**src/rtl/lsu.sv**
```systemverilog
// rtl/lsu.sv - load/store unit between the ALU and a valid/ready data memory port
// Optional misaligned-access trap: define LSU_MISALIGN_TRAP_EN.
module lsu #(
  parameter int REG_WIDTH = 32
) (
  input  logic                 clk,
  input  logic                 reset_b,
  input  logic [REG_WIDTH-1:0] addr,
  input  logic [REG_WIDTH-1:0] store_data,
  input  logic                 mem_read,
  input  logic                 mem_write,
  input  logic [2:0]           funct3,
  output logic                 stall,
  output logic [REG_WIDTH-1:0] load_data,
  output logic                 misalign,
  output logic                 mem_req_valid,
  input  logic                 mem_req_ready,
  output logic [REG_WIDTH-1:0] mem_req_addr,
  output logic                 mem_req_we,
  output logic [3:0]           mem_req_be,
  output logic [REG_WIDTH-1:0] mem_req_wdata,
  input  logic                 mem_rsp_valid,
  input  logic [REG_WIDTH-1:0] mem_rsp_rdata
);

  typedef enum logic [1:0] {IDLE, REQ, WAIT, DONE} state_t;

  state_t         state, state_nxt;
  logic [1:0]     off_q;
  logic [2:0]     f3_q;
  logic           load_q;
  logic           access;
  logic           mis_trap;
  logic [3:0]     be_nxt;
  logic [REG_WIDTH-1:0] wdata_nxt;
  logic [REG_WIDTH-1:0] lane_shift;
  logic [7:0]     lane_b;
  logic [15:0]    lane_h;
  logic [REG_WIDTH-1:0] ext_data;

  assign access = mem_read | mem_write;

`ifdef LSU_MISALIGN_TRAP_EN
  // funct3[1:0]==01 is a half; 10/11 are treated as word
  assign mis_trap = ((funct3[1:0] == 2'b01) & addr[0]) |
                    (funct3[1] & (addr[1:0] != 2'b00));
`else
  assign mis_trap = 1'b0;
`endif

  always_ff @(posedge clk or negedge reset_b) begin
    if (!reset_b) state <= IDLE;
    else          state <= state_nxt;
  end

  always_comb begin
    state_nxt = state;
    case (state)
      IDLE: if (access) state_nxt = mis_trap ? DONE : REQ;
      REQ:  if (mem_req_ready) state_nxt = load_q ? WAIT : DONE;
      WAIT: if (mem_rsp_valid) state_nxt = DONE;
      DONE: state_nxt = IDLE;
      default: state_nxt = IDLE;
    endcase
  end

  assign mem_req_valid = (state == REQ);
  assign stall         = access & (state != DONE);

  always_comb begin
    be_nxt    = 4'b1111;
    wdata_nxt = store_data;
    case (funct3[1:0])
      2'b00: begin
        be_nxt    = 4'b0001 << addr[1:0];
        wdata_nxt = {4{store_data[7:0]}};
      end
      2'b01: begin
        be_nxt    = 4'b0011 << {addr[1], 1'b0};
        wdata_nxt = {2{store_data[15:0]}};
      end
      default: ;
    endcase
  end

  // Lane extraction uses the offset latched at request time
  always_comb begin
    lane_shift = mem_rsp_rdata >> {off_q, 3'b000};
    lane_b     = lane_shift[7:0];
    lane_h     = off_q[1] ? mem_rsp_rdata[31:16] : mem_rsp_rdata[15:0];
    case (f3_q)
      3'b000:  ext_data = {{(REG_WIDTH-8){lane_b[7]}}, lane_b};
      3'b001:  ext_data = {{(REG_WIDTH-16){lane_h[15]}}, lane_h};
      3'b100:  ext_data = {{(REG_WIDTH-8){1'b0}}, lane_b};
      3'b101:  ext_data = {{(REG_WIDTH-16){1'b0}}, lane_h};
      default: ext_data = mem_rsp_rdata;
    endcase
  end

  always_ff @(posedge clk or negedge reset_b) begin
    if (!reset_b) begin
      off_q         <= 2'b00;
      f3_q          <= 3'b000;
      load_q        <= 1'b0;
      mem_req_addr  <= '0;
      mem_req_we    <= 1'b0;
      mem_req_be    <= 4'b0000;
      mem_req_wdata <= '0;
      load_data     <= '0;
    end else begin
      if (state == IDLE && access && !mis_trap) begin
        off_q         <= addr[1:0];
        f3_q          <= funct3;
        load_q        <= mem_read;
        mem_req_addr  <= {addr[REG_WIDTH-1:2], 2'b00};
        mem_req_we    <= mem_write;
        mem_req_be    <= be_nxt;
        mem_req_wdata <= wdata_nxt;
      end
      if (state == WAIT && mem_rsp_valid) load_data <= ext_data;
    end
  end

`ifdef LSU_MISALIGN_TRAP_EN
  // High only for the DONE cycle entered straight from IDLE by a trap
  always_ff @(posedge clk or negedge reset_b) begin
    if (!reset_b) misalign <= 1'b0;
    else          misalign <= (state == IDLE) & access & mis_trap;
  end
`else
  assign misalign = 1'b0;
`endif

endmodule

```
**config.mk**
```make
export PLATFORM = ihp-sg13g2
export DESIGN_NAME = lsu
export DESIGN_NICKNAME = d
export VERILOG_FILES = /design/src/rtl/lsu.sv
export SDC_FILE = /design/constraint.sdc
export NUM_CORES = 1
export LEC_CHECK = 0
export BUFFER_PORTS_ARGS = -buffer_cell sg13g2_buf_2
export CAP_MARGIN = 5
export CORE_ASPECT_RATIO = 0.6
export CORE_MARGIN = 25
export CORE_UTILIZATION = 55
export DETAILED_ROUTE_END_ITERATION = 12
export PLACE_DENSITY = 0.88
export SYNTH_ARGS = -nofsm -noshare
export SYNTH_HDL_FRONTEND = slang
export SYNTH_SLANG_ARGS = --single-unit
export TNS_END_PERCENT = 100
```
**constraint.sdc**
```tcl
create_clock -name clk -period 1.4 [get_ports clk]
set_input_delay 0.21 -clock clk [delete_from_list [all_inputs] [get_ports clk]]
set_output_delay 0.21 -clock clk [all_outputs]
set_load 0.03 [all_outputs]
```
# Yosys cells after proc, flatten, opt, wreduce, memory -nomap -nowiden
# Cells that the tools add are included.
[totals] ff_bits=107 word_cells=40 inputBits=105 out_inout_bits=104
[classes] shift=3 bitwise_logic=2 eq_ne=11 reduce_logical=6 mux=9
[ops] cell="$pmux 32 s4" n=1
[ops] cell="$pmux 32 s2" n=1
[ops] cell="$shr 32x5->8" n=1
[ops] cell="$mux 16" n=1
[ops] cell="$pmux 2 s4" n=1
[ops] cell="$pmux 4 s2" n=1
[ops] cell="$eq 3x3->1 const B" n=2
[ops] cell="$mux 2" n=3
[ops] cell="$ne 2x2->1 const B" n=3
[ops] cell="$eq 2x1->1 const B" n=2
[ops] cell="$eq 2x2->1 const B" n=2
[ops] cell="$logic_not 2->1" n=2
[ops] cell="$shl 1x2->4 const A" n=1
[ops] cell="$shl 2x2->4 const A" n=1
[ops] cell="$eq 3x1->1 const B" n=1
[ops] cell="$logic_not 3->1" n=1
[ops] cell="$reduce_and 3->1" n=1
[ops] cell="$logic_and 1x1->1" n=2
[ops] cell="$ne 2x1->1 const B" n=1
[ops] cell="$and 1x1->1" n=1
[ops] cell="$mux 1" n=1
[ops] cell="$or 1x1->1" n=1

# Logic depth before layout (Yosys ltp)
# Gate-level depths: netlist of run 1.
[depth] depth_word=3 mapped_depth=8 depth_no_buf=4

# Worst setup path after synthesis of run 1
# Ideal clock, no wire load.
[synth_path] kind="register to register" startpoint="reg state[1]" endpoint="reg load_data[21]" setup_time_ns=0.121 stages_incl_launch_ff=9 path_buffers=4 period_less_slack_ns=0.946 arrival_ns=0.825 setup_slack_ns=0.454 cell_sequence="dfrbpq_1 > buf_8 > nor2b_2 > and2_1 > buf_8 > nand3_1 > buf_4 > buf_8 > nand3_1"
[synth_via] elab_chain_len=2
[synth_lines] element="from (decl)" line="28" source="state_t state, state_nxt;"
[synth_lines] element="from (signal assigned)" line="53" source="else state <= state_nxt;"
[synth_lines] element="$eq 2x2->1" line="120" source="if (state == WAIT && mem_rsp_valid) load_data <= ext_data;"
[synth_lines] element="$logic_and 1x1->1" line="120"
[synth_lines] element="to (signal assigned)" line="120"
[synth_lines] element="to (decl)" line="14" source="output logic [REG_WIDTH-1:0] load_data,"
# No other way between the ends.
# A chain may end at the register's enable or synchronous reset.

# Final worst setup path of run 1
[layout_path] startpoint="reg state[0]" endpoint="reg mem_req_addr[19]"
[layout_via] elab_chain_len=2
[layout_lines] element="$logic_not 2->1" line="111" source="if (state == IDLE && access && !mis_trap) begin"
[layout_lines] element="$logic_and 1x1->1" line="111"
[layout_lines] element="to (signal assigned)" line="115" source="mem_req_addr <= {addr[REG_WIDTH-1:2], 2'b00};"
[layout_lines] element="to (decl)" line="18" source="output logic [REG_WIDTH-1:0] mem_req_addr,"
# No other way between the ends.

==> impl_summary.txt, run 1 <==
----------------------------------------------------
[CTS]
  Cell chosen for the clock root ... sg13g2_buf_8
  Clock tree from TritonCTS ... done
  Number of buffers created by CTS ... 17
  Worst-skew pair later-pin latency ... 0.29 ns
  Number of clock sinks seen by CTS ... 107
  Longest Clk Path Bufs ... 2
  Gates resized, CTS repair ... 0
  Number of setup buffers added after CTS ... 0
  Clk pin slew, worst setup/hold paths ... about 0.030 ns
  H-tree levels ... 4
  Count of hold-fix buffers inserted at cts ... 0

[Min path]
  Worst min path class ... in -> reg

[Worst setup path]
  Reg2Reg Setup Slack ... around 0.18 ns
  Startpoint class of the critical path ... flip-flop
  Critical Path Sink ... mem_req_addr[19]$_DFFE_PN0P_
  Number of cells on the worst reg-to-reg path ... 5
  Worst Path Class, Setup ... reg -> reg
  Critical Path RT ... 1.57 ns
  Sort of element at the end of the critical path ... flip-flop
  First element of the critical path ... state[0]$_DFFE_PN0P_
  Worst reg2reg endpoint ... mem_req_addr[19]$_DFFE_PN0P_
  Max Fanout on Critical Path ... 8
  Data arrival time at the worst-slack endpoint ... 1.39 ns
  Reg-to-reg startpoint ... state[0]$_DFFE_PN0P_

[STA]
  Max-slew violation total from the final report ... 0
  Hold slack ... 0.110 ns
  Post-Route Setup TNS ... 0 ns
  Maximum operating frequency ... 821 MHz
  Number of setup violations in the final report ... 0
  RSZ-0062 raised after global routing ... no
  Max_slew headroom ... 87.5%
  Final worst-path setup slack ... 0.182 ns
  Worst-Margin Slew ... between 0.3 and 0.4 ns
  Final hold violation count ... 0
  Final min period ... around 1.2 ns
  Period utilisation layout ... 87.0%
  Number of max-fanout violations in the final report ... 1
  Clock Skew ... 0.00439 ns

[Placed design]
  Worst setup timing slack at the placement stage ... 0.215 ns
  Placed standard-cell area ... 0.0114 mm^2
  Hpwl dp ... 21.2 mm
  Final weighted congestion in routability-driven placement ... about 0.6
  DP Cell Count ... 730
  Number of buffers added on ports ... 205

[Global routing]
  GRT Overall Usage ... 10.1%
  Wire length of the first global-routing pass ... 37.9 mm
  Gr ovfl total ... 0
  Number of global-route vias before repair ... 4931
  Initial antenna violation count ... 0
  Maximum number of pins on one net before global-route repair ... 17

[Routing]
  Wirelength per Cell ... 33.9 um
  Drt initial violations ... 366
  Top sig layer ... Metal5
  Total length of routed Metal4 wires ... 925 um
  Metal2 wire length ... roughly 13 mm
  Metal3 WL post-DR ... 11.9 mm
  Detail-routed via count per cell ... 6.24
  Count of TritonRoute iterations in the first routing pass ... 5
  Vias ... around 4700
  Number of nets with antenna violations after routing ... 0
  Remaining design rule violation count ... 0
  Final WL ... about 26 mm

[Die]
  Placement row count ... 26
  Area of the core ... 0.0166 mm^2
  Width of the die ... between 200 and 250 um
  Initial cell density of the core ... between 50% and 60%
  Count of pins on the block boundary ... 209
  Height of the die ... around 150 um
  Floorplan die area ... 0.0333 mm^2
  Total number of tap cells ... 0

[Finish]
  Number of antenna diodes ... 0
  Fill cells ... 719
  Fin util ... 73.3%
  Layout area overhead ... 28.4%
  Share of cells above drive strength 1 ... 31.6%
  Commonest cells after routing, fill and taps aside ... sg13g2_buf_2 (212), sg13g2_dfrbpq_1 (107), sg13g2_buf_1 (61)
  Net count, final ... 854
  Most common library cell in the layout ignoring fill and taps ... sg13g2_buf_2
  Post-Layout Inst Area ... 0.0122 mm^2
  Number of standard cells in the final layout excluding fillers ... 752

[Synthesis]
  Warning count from the yosys run ... 1
  Average cell area after synthesis ... 19.1 um^2
  Post-Syn Instances ... 495
  Top post-synthesis cells by area ... sg13g2_dfrbpq_1 (55%), sg13g2_mux2_1 (10%), sg13g2_a21oi_1 (5.6%)
  Library cells used by synthesis ... 26
  Fraction of post-synthesis cell area in the top cell type by area ... 55.3%
  Cell area after technology mapping ... 0.00947 mm^2
  Library cell occupying the most area in the post-synthesis netlist ... sg13g2_dfrbpq_1
  Number of register bits inferred by synthesis ... 107
  Sequential area share after synthesis ... 55.3%

[Status]
  Failing checks ... max-fanout violations
  Result of the run ... finished with violations

[Pwr]
  Leakage power of the design ... 375 nW
  Pwr dens ... around 1200 mW/mm^2
  Worst IR Drop VDD ... between 30 and 40 mV
  Total Power ... 14.5 mW

[Job]
  Max-capacitance violation count ... 0

----------------------------------------------------
power breakdown:
part | internal [mW] | switching [mW]
clock | 1.72 | 0.870
combinational | 2.12 | 3.04
sequential | 6.14 | 0.620
total | 9.98 | 4.53
cell type report:
type / instances / area, um^2 / area share (%)
clock buffers: 17 / 749 / 6.16
clock inverters: 5 / 27.2 / 0.224
inverters: 12 / 65.3 / 0.537
multi-input cells: 330 / 3610 / 29.7
flip-flops and latches: 107 / 5240 / 43.1
tie cells: 3 / 21.8 / 0.179
repair buffers: 278 / 2450 / 20.1
kinds of logic (layout without fill, tap and decap cells):
logic type | Yosys count | after routing | synth area share, %
mux | 55 | 55 | 10.7
flops | 107 | 107 | 55.3
buf+inv | 57 | 312 | 6.45
compound gates | 117 | 117 | 12.9
simple gates | 158 | 158 | 14.5
other cells | 1 | 3 | 0.0766
worst min path at each step:
stage,from,to,slack (ns),depth (start not counted)
2_1_floorplan,load_q$_DFFE_PN0P_,load_q$_DFFE_PN0P_,0.28,2
3_3_place_gp,load_data[2]$_DFFE_PN0P_,load_data[2]$_DFFE_PN0P_,0.27,2
3_5_place_dp,load_data[3]$_DFFE_PN0P_,load_data[3]$_DFFE_PN0P_,0.28,2
4_1_cts,addr[31],mem_req_addr[31]$_DFFE_PN0P_,0.09,2
5_1_grt,addr[4],mem_req_addr[4]$_DFFE_PN0P_,0.08,2
6_report,addr[0],off_q[0]$_DFFE_PN0P_,0.11,3
Yosys cell counts:
cell type          n
sg13g2_dfrbpq_1  107
sg13g2_a21oi_1    58
sg13g2_mux2_1     54
sg13g2_nor2b_1    39
sg13g2_nand2_1    35
sg13g2_nand3_1    35
sg13g2_nor2_1     23
sg13g2_a21o_1     17
sg13g2_o21ai_1    17
sg13g2_buf_1      16
sg13g2_a221oi_1   15
sg13g2_buf_2      15
sg13g2_inv_1      12
sg13g2_a22oi_1    10
sg13g2_buf_8      10
sg13g2_nand2b_1    8
sg13g2_nand3b_1    8
sg13g2_buf_4       4
sg13g2_nor2_2      2
sg13g2_nor2b_2     2
sg13g2_nor3_1      2
sg13g2_or2_1       2
sg13g2_and2_1      1
sg13g2_and3_1      1
sg13g2_mux4_1      1
sg13g2_tielo       1
flip-flops by register name (all words and copies together) (netlist names):
signal,cells
f3_q,3
load_data,32
mem_req_wdata,32
mem_req_addr,30
load_q,1
mem_req_we,1
mem_req_be,4
off_q,2
state,2
worst max-delay path: stages, from the launching register on:
cell             delay, ns
sg13g2_dfrbpq_1       0.22
sg13g2_nor2_2         0.12
sg13g2_nor2b_2        0.18
sg13g2_buf_8          0.11
sg13g2_buf_1          0.22
sg13g2_mux2_1         0.23
per-layer routing:
layer | vias to the layer above | track usage, %
Metal3 | 156 | 16.9
Metal5 | - | 0
Metal2 | 2217 | 24.2
Metal4 | 2 | 0.131
Metal1 | 2314 | -
(Power assumes the default switching activity.)
==> run 2: changes to the inputs <==
--- a/config.mk
+++ b/config.mk
@@ -9,9 +9,9 @@
 export CAP_MARGIN = 5
 export CORE_ASPECT_RATIO = 0.6
 export CORE_MARGIN = 25
-export CORE_UTILIZATION = 55
+export CORE_UTILIZATION = 51
 export DETAILED_ROUTE_END_ITERATION = 12
-export PLACE_DENSITY = 0.88
+export PLACE_DENSITY = 0.82
 export SYNTH_ARGS = -nofsm -noshare
 export SYNTH_HDL_FRONTEND = slang
 export SYNTH_SLANG_ARGS = --single-unit
==> constraint.sdc (replaced) <==
create_clock -name clk -period 1.34 [get_ports clk]
set_input_delay 0.201 -clock clk [delete_from_list [all_inputs] [get_ports clk]]
set_output_delay 0.201 -clock clk [all_outputs]
set_load 0.03 [all_outputs]
==> impl_summary.txt, run 2 (synthesized netlist as in run 1, its figures left out) <==
----------------------------------------------------
[STA]
  Period utilisation layout ... 88.4% (+1.4 points)
  Max-slew violation total from the final report ... 0 (unchanged)
  Post-Route Setup TNS ... 0 ns (unchanged)
  Maximum operating frequency ... 844 MHz (+2.8%)
  Number of max-fanout violations in the final report ... 1 (unchanged)
  Final min period ... 1.18 ns (-0.0332 ns)
  Final hold violation count ... 0 (unchanged)
  RSZ-0062 raised after global routing ... no
  Max_slew headroom ... 87.4% (about the same)
  Number of setup violations in the final report ... 0 (unchanged)
  Worst-Margin Slew ... 0.315 ns (+0.000504 ns)
  Hold slack ... 0.0882 ns (-0.0218 ns)
  Clock Skew ... 0.00758 ns (+0.00319 ns)

[Worst setup path]
  Longest individual stage delay on the worst path ... 0.23 ns (about the same)
  Startpoint class of the critical path ... flip-flop
  Critical Path RT ... 1.52 ns (-0.05 ns)
  Max Fanout on Critical Path ... 8 (unchanged)
  Crit-path cells ... nor2_2 -> nor2b_2 -> buf_8 -> buf_8 -> buf_1 -> mux2_1
  Critical-path cell with the highest stage delay ... sg13g2_dfrbpq_1
  Worst Path Class, Setup ... reg -> reg
  Sort of element at the end of the critical path ... flip-flop
  Data arrival time at the worst-slack endpoint ... 1.36 ns (-0.03 ns)
  Cell with the most instances on the worst path ... sg13g2_buf_8

[CTS]
  Longest Clk Path Bufs ... 2 (unchanged)
  Clk pin slew, worst setup/hold paths ... 0.03 ns (about the same)
  Number of clock sinks seen by CTS ... 107 (unchanged)
  Number of setup buffers added after CTS ... 0 (unchanged)
  Cell chosen for the clock root ... sg13g2_buf_8
  Number of buffers created by CTS ... 17 (unchanged)
  Count of hold-fix buffers inserted at cts ... 0 (unchanged)
  H-tree levels ... 4 (unchanged)
  Gates resized, CTS repair ... 0 (unchanged)
  Worst-skew pair later-pin latency ... 0.30 ns (about the same)
  Clock tree from TritonCTS ... done

[Die]
  Floorplan die area ... 0.0352 mm^2 (+5.6%)
  Placement row count ... 27 (+3.8%)
  Width of the die ... 226 um (+3.0%)
  Initial cell density of the core ... 53.0% (-4.1 points)
  Total number of tap cells ... 0 (unchanged)
  Height of the die ... 156 um (+2.6%)
  Area of the core ... 0.0179 mm^2 (+7.7%)
  Count of pins on the block boundary ... 209 (unchanged)

[Finish]
  Number of standard cells in the final layout excluding fillers ... 756 (+0.53%)
  Commonest cells after routing, fill and taps aside ... sg13g2_buf_2 (212), sg13g2_dfrbpq_1 (107), sg13g2_buf_1 (63)
  Most common library cell in the layout ignoring fill and taps ... sg13g2_buf_2
  Share of cells above drive strength 1 ... 31.7% (+0.097 points)
  Number of antenna diodes ... 0 (unchanged)
  Layout area overhead ... 29.1%
  Fill cells ... 815 (+13%)
  Net count, final ... 858 (+0.47%)
  Largest regs ... load_data: 32 flops, mem_req_wdata: 32 flops, mem_req_addr: 30 flops

[Placed design]
  Hpwl dp ... 20.9 mm (-1.7%)
  Number of buffers added on ports ... 205 (unchanged)
  DP Cell Count ... 734 (+0.55%)
  Final weighted congestion in routability-driven placement ... 0.603 (+1.8%)

[Min path]
  Worst min path class ... in -> reg

[Status]
  Result of the run ... finished with violations
  Failing checks ... max-fanout violations

[Global routing]
  Gr ovfl total ... 0 (unchanged)
  Wire length of the first global-routing pass ... 36.3 mm (-4.4%)
  Initial antenna violation count ... 0 (unchanged)
  Number of global-route vias before repair ... 4915 (-0.32%)
  GRT Overall Usage ... 9.27% (-0.85 points)
  Maximum number of pins on one net before global-route repair ... 17 (unchanged)

[Routing]
  Vias ... 4550 (-3.0%)
  Number of nets with antenna violations after routing ... 0 (unchanged)
  Wirelength per Cell ... 32.6 um (-4.0%)
  Count of TritonRoute iterations in the first routing pass ... 4 (-1)
  Drt initial violations ... 298 (-19%)
  Final WL ... 24.6 mm (-3.5%)
  Detail-routed via count per cell ... 6.02 (-3.5%)
  Remaining design rule violation count ... 0 (unchanged)

[Pwr]
  Total Power ... 15.1 mW (+4.1%)
  Leakage power of the design ... 453 nW (+21%)
  Worst IR Drop VDD ... 27.3 mV (-16%)
  Pwr dens ... 1230 mW/mm^2 (+3.5%)

[Job]
  Max-capacitance violation count ... 0 (unchanged)

----------------------------------------------------
-- run 2: changes by cell type in the layout (fill, tap and decap cells not counted), sizes merged --
cell  change
buf       +4
-- run 2: final timing paths --
check                      slack, ns  cells after the start                      from                          end
setup reg to reg                0.16                      6      state[1]$_DFFE_PN0P_  mem_req_addr[4]$_DFFE_PN0P_
hold reg to reg                 0.29                      2  load_data[3]$_DFFE_PN0P_     load_data[3]$_DFFE_PN0P_
hold / removal                  0.09                      3                   addr[0]         off_q[0]$_DFFE_PN0P_
max in group asynchronous       0.72                      3                   reset_b    mem_req_be[1]$_DFFE_PN0P_
min in group asynchronous       0.22                      2                   reset_b    load_data[30]$_DFFE_PN0P_
setup / recovery                0.16                      6      state[1]$_DFFE_PN0P_  mem_req_addr[4]$_DFFE_PN0P_
-- run 2: layout make-up --
type                       count  area, um^2  area share, %
inverter                      12        65.3          0.534
sequential                   107        5240           42.9
timing repair buffer         282        2510           20.5
clock buffer                  17         749           6.13
tie                            3        21.8          0.178
clock inverter                 5        27.2          0.223
multi-input combinational    330        3610           29.5
-- run 2: layer usage --
layer   wire length, um  share of wire [%]  global-route usage, %
Metal2            12400                 50                   21.7
Metal3            11800                 48                   16.0
Metal4              456                1.9                      0
Metal5                4              0.016                      0
-- run 2: where the power goes --
part	total, mW	internal, mW	switching [mW]
registers	7.02	6.42	0.607
logic	5.38	2.26	3.11
clock network	2.70	1.80	0.898
total	15.1	10.5	4.62
-- run 2: worst max-delay path, delay by kind of cell, from the launching register on --
family	cells	cell delay [ns]
mux	1	0.20
flops	1	0.23
buf+inv	3	0.35
simple gates	2	0.28
-- run 2: metrics by stage --
step | setup slack (ns) | utilization [%] | instance area, um^2
2_1_floorplan | 0.394 | - | 9490
3_3_place_gp | 0.221 | 64.0 | 11500
3_5_place_dp | 0.170 | 64.0 | 11500
4_1_cts | 0.155 | 68.4 | 12200
5_1_grt | 0.0483 | 68.4 | 12200
6_report | 0.155 | 68.4 | 12200
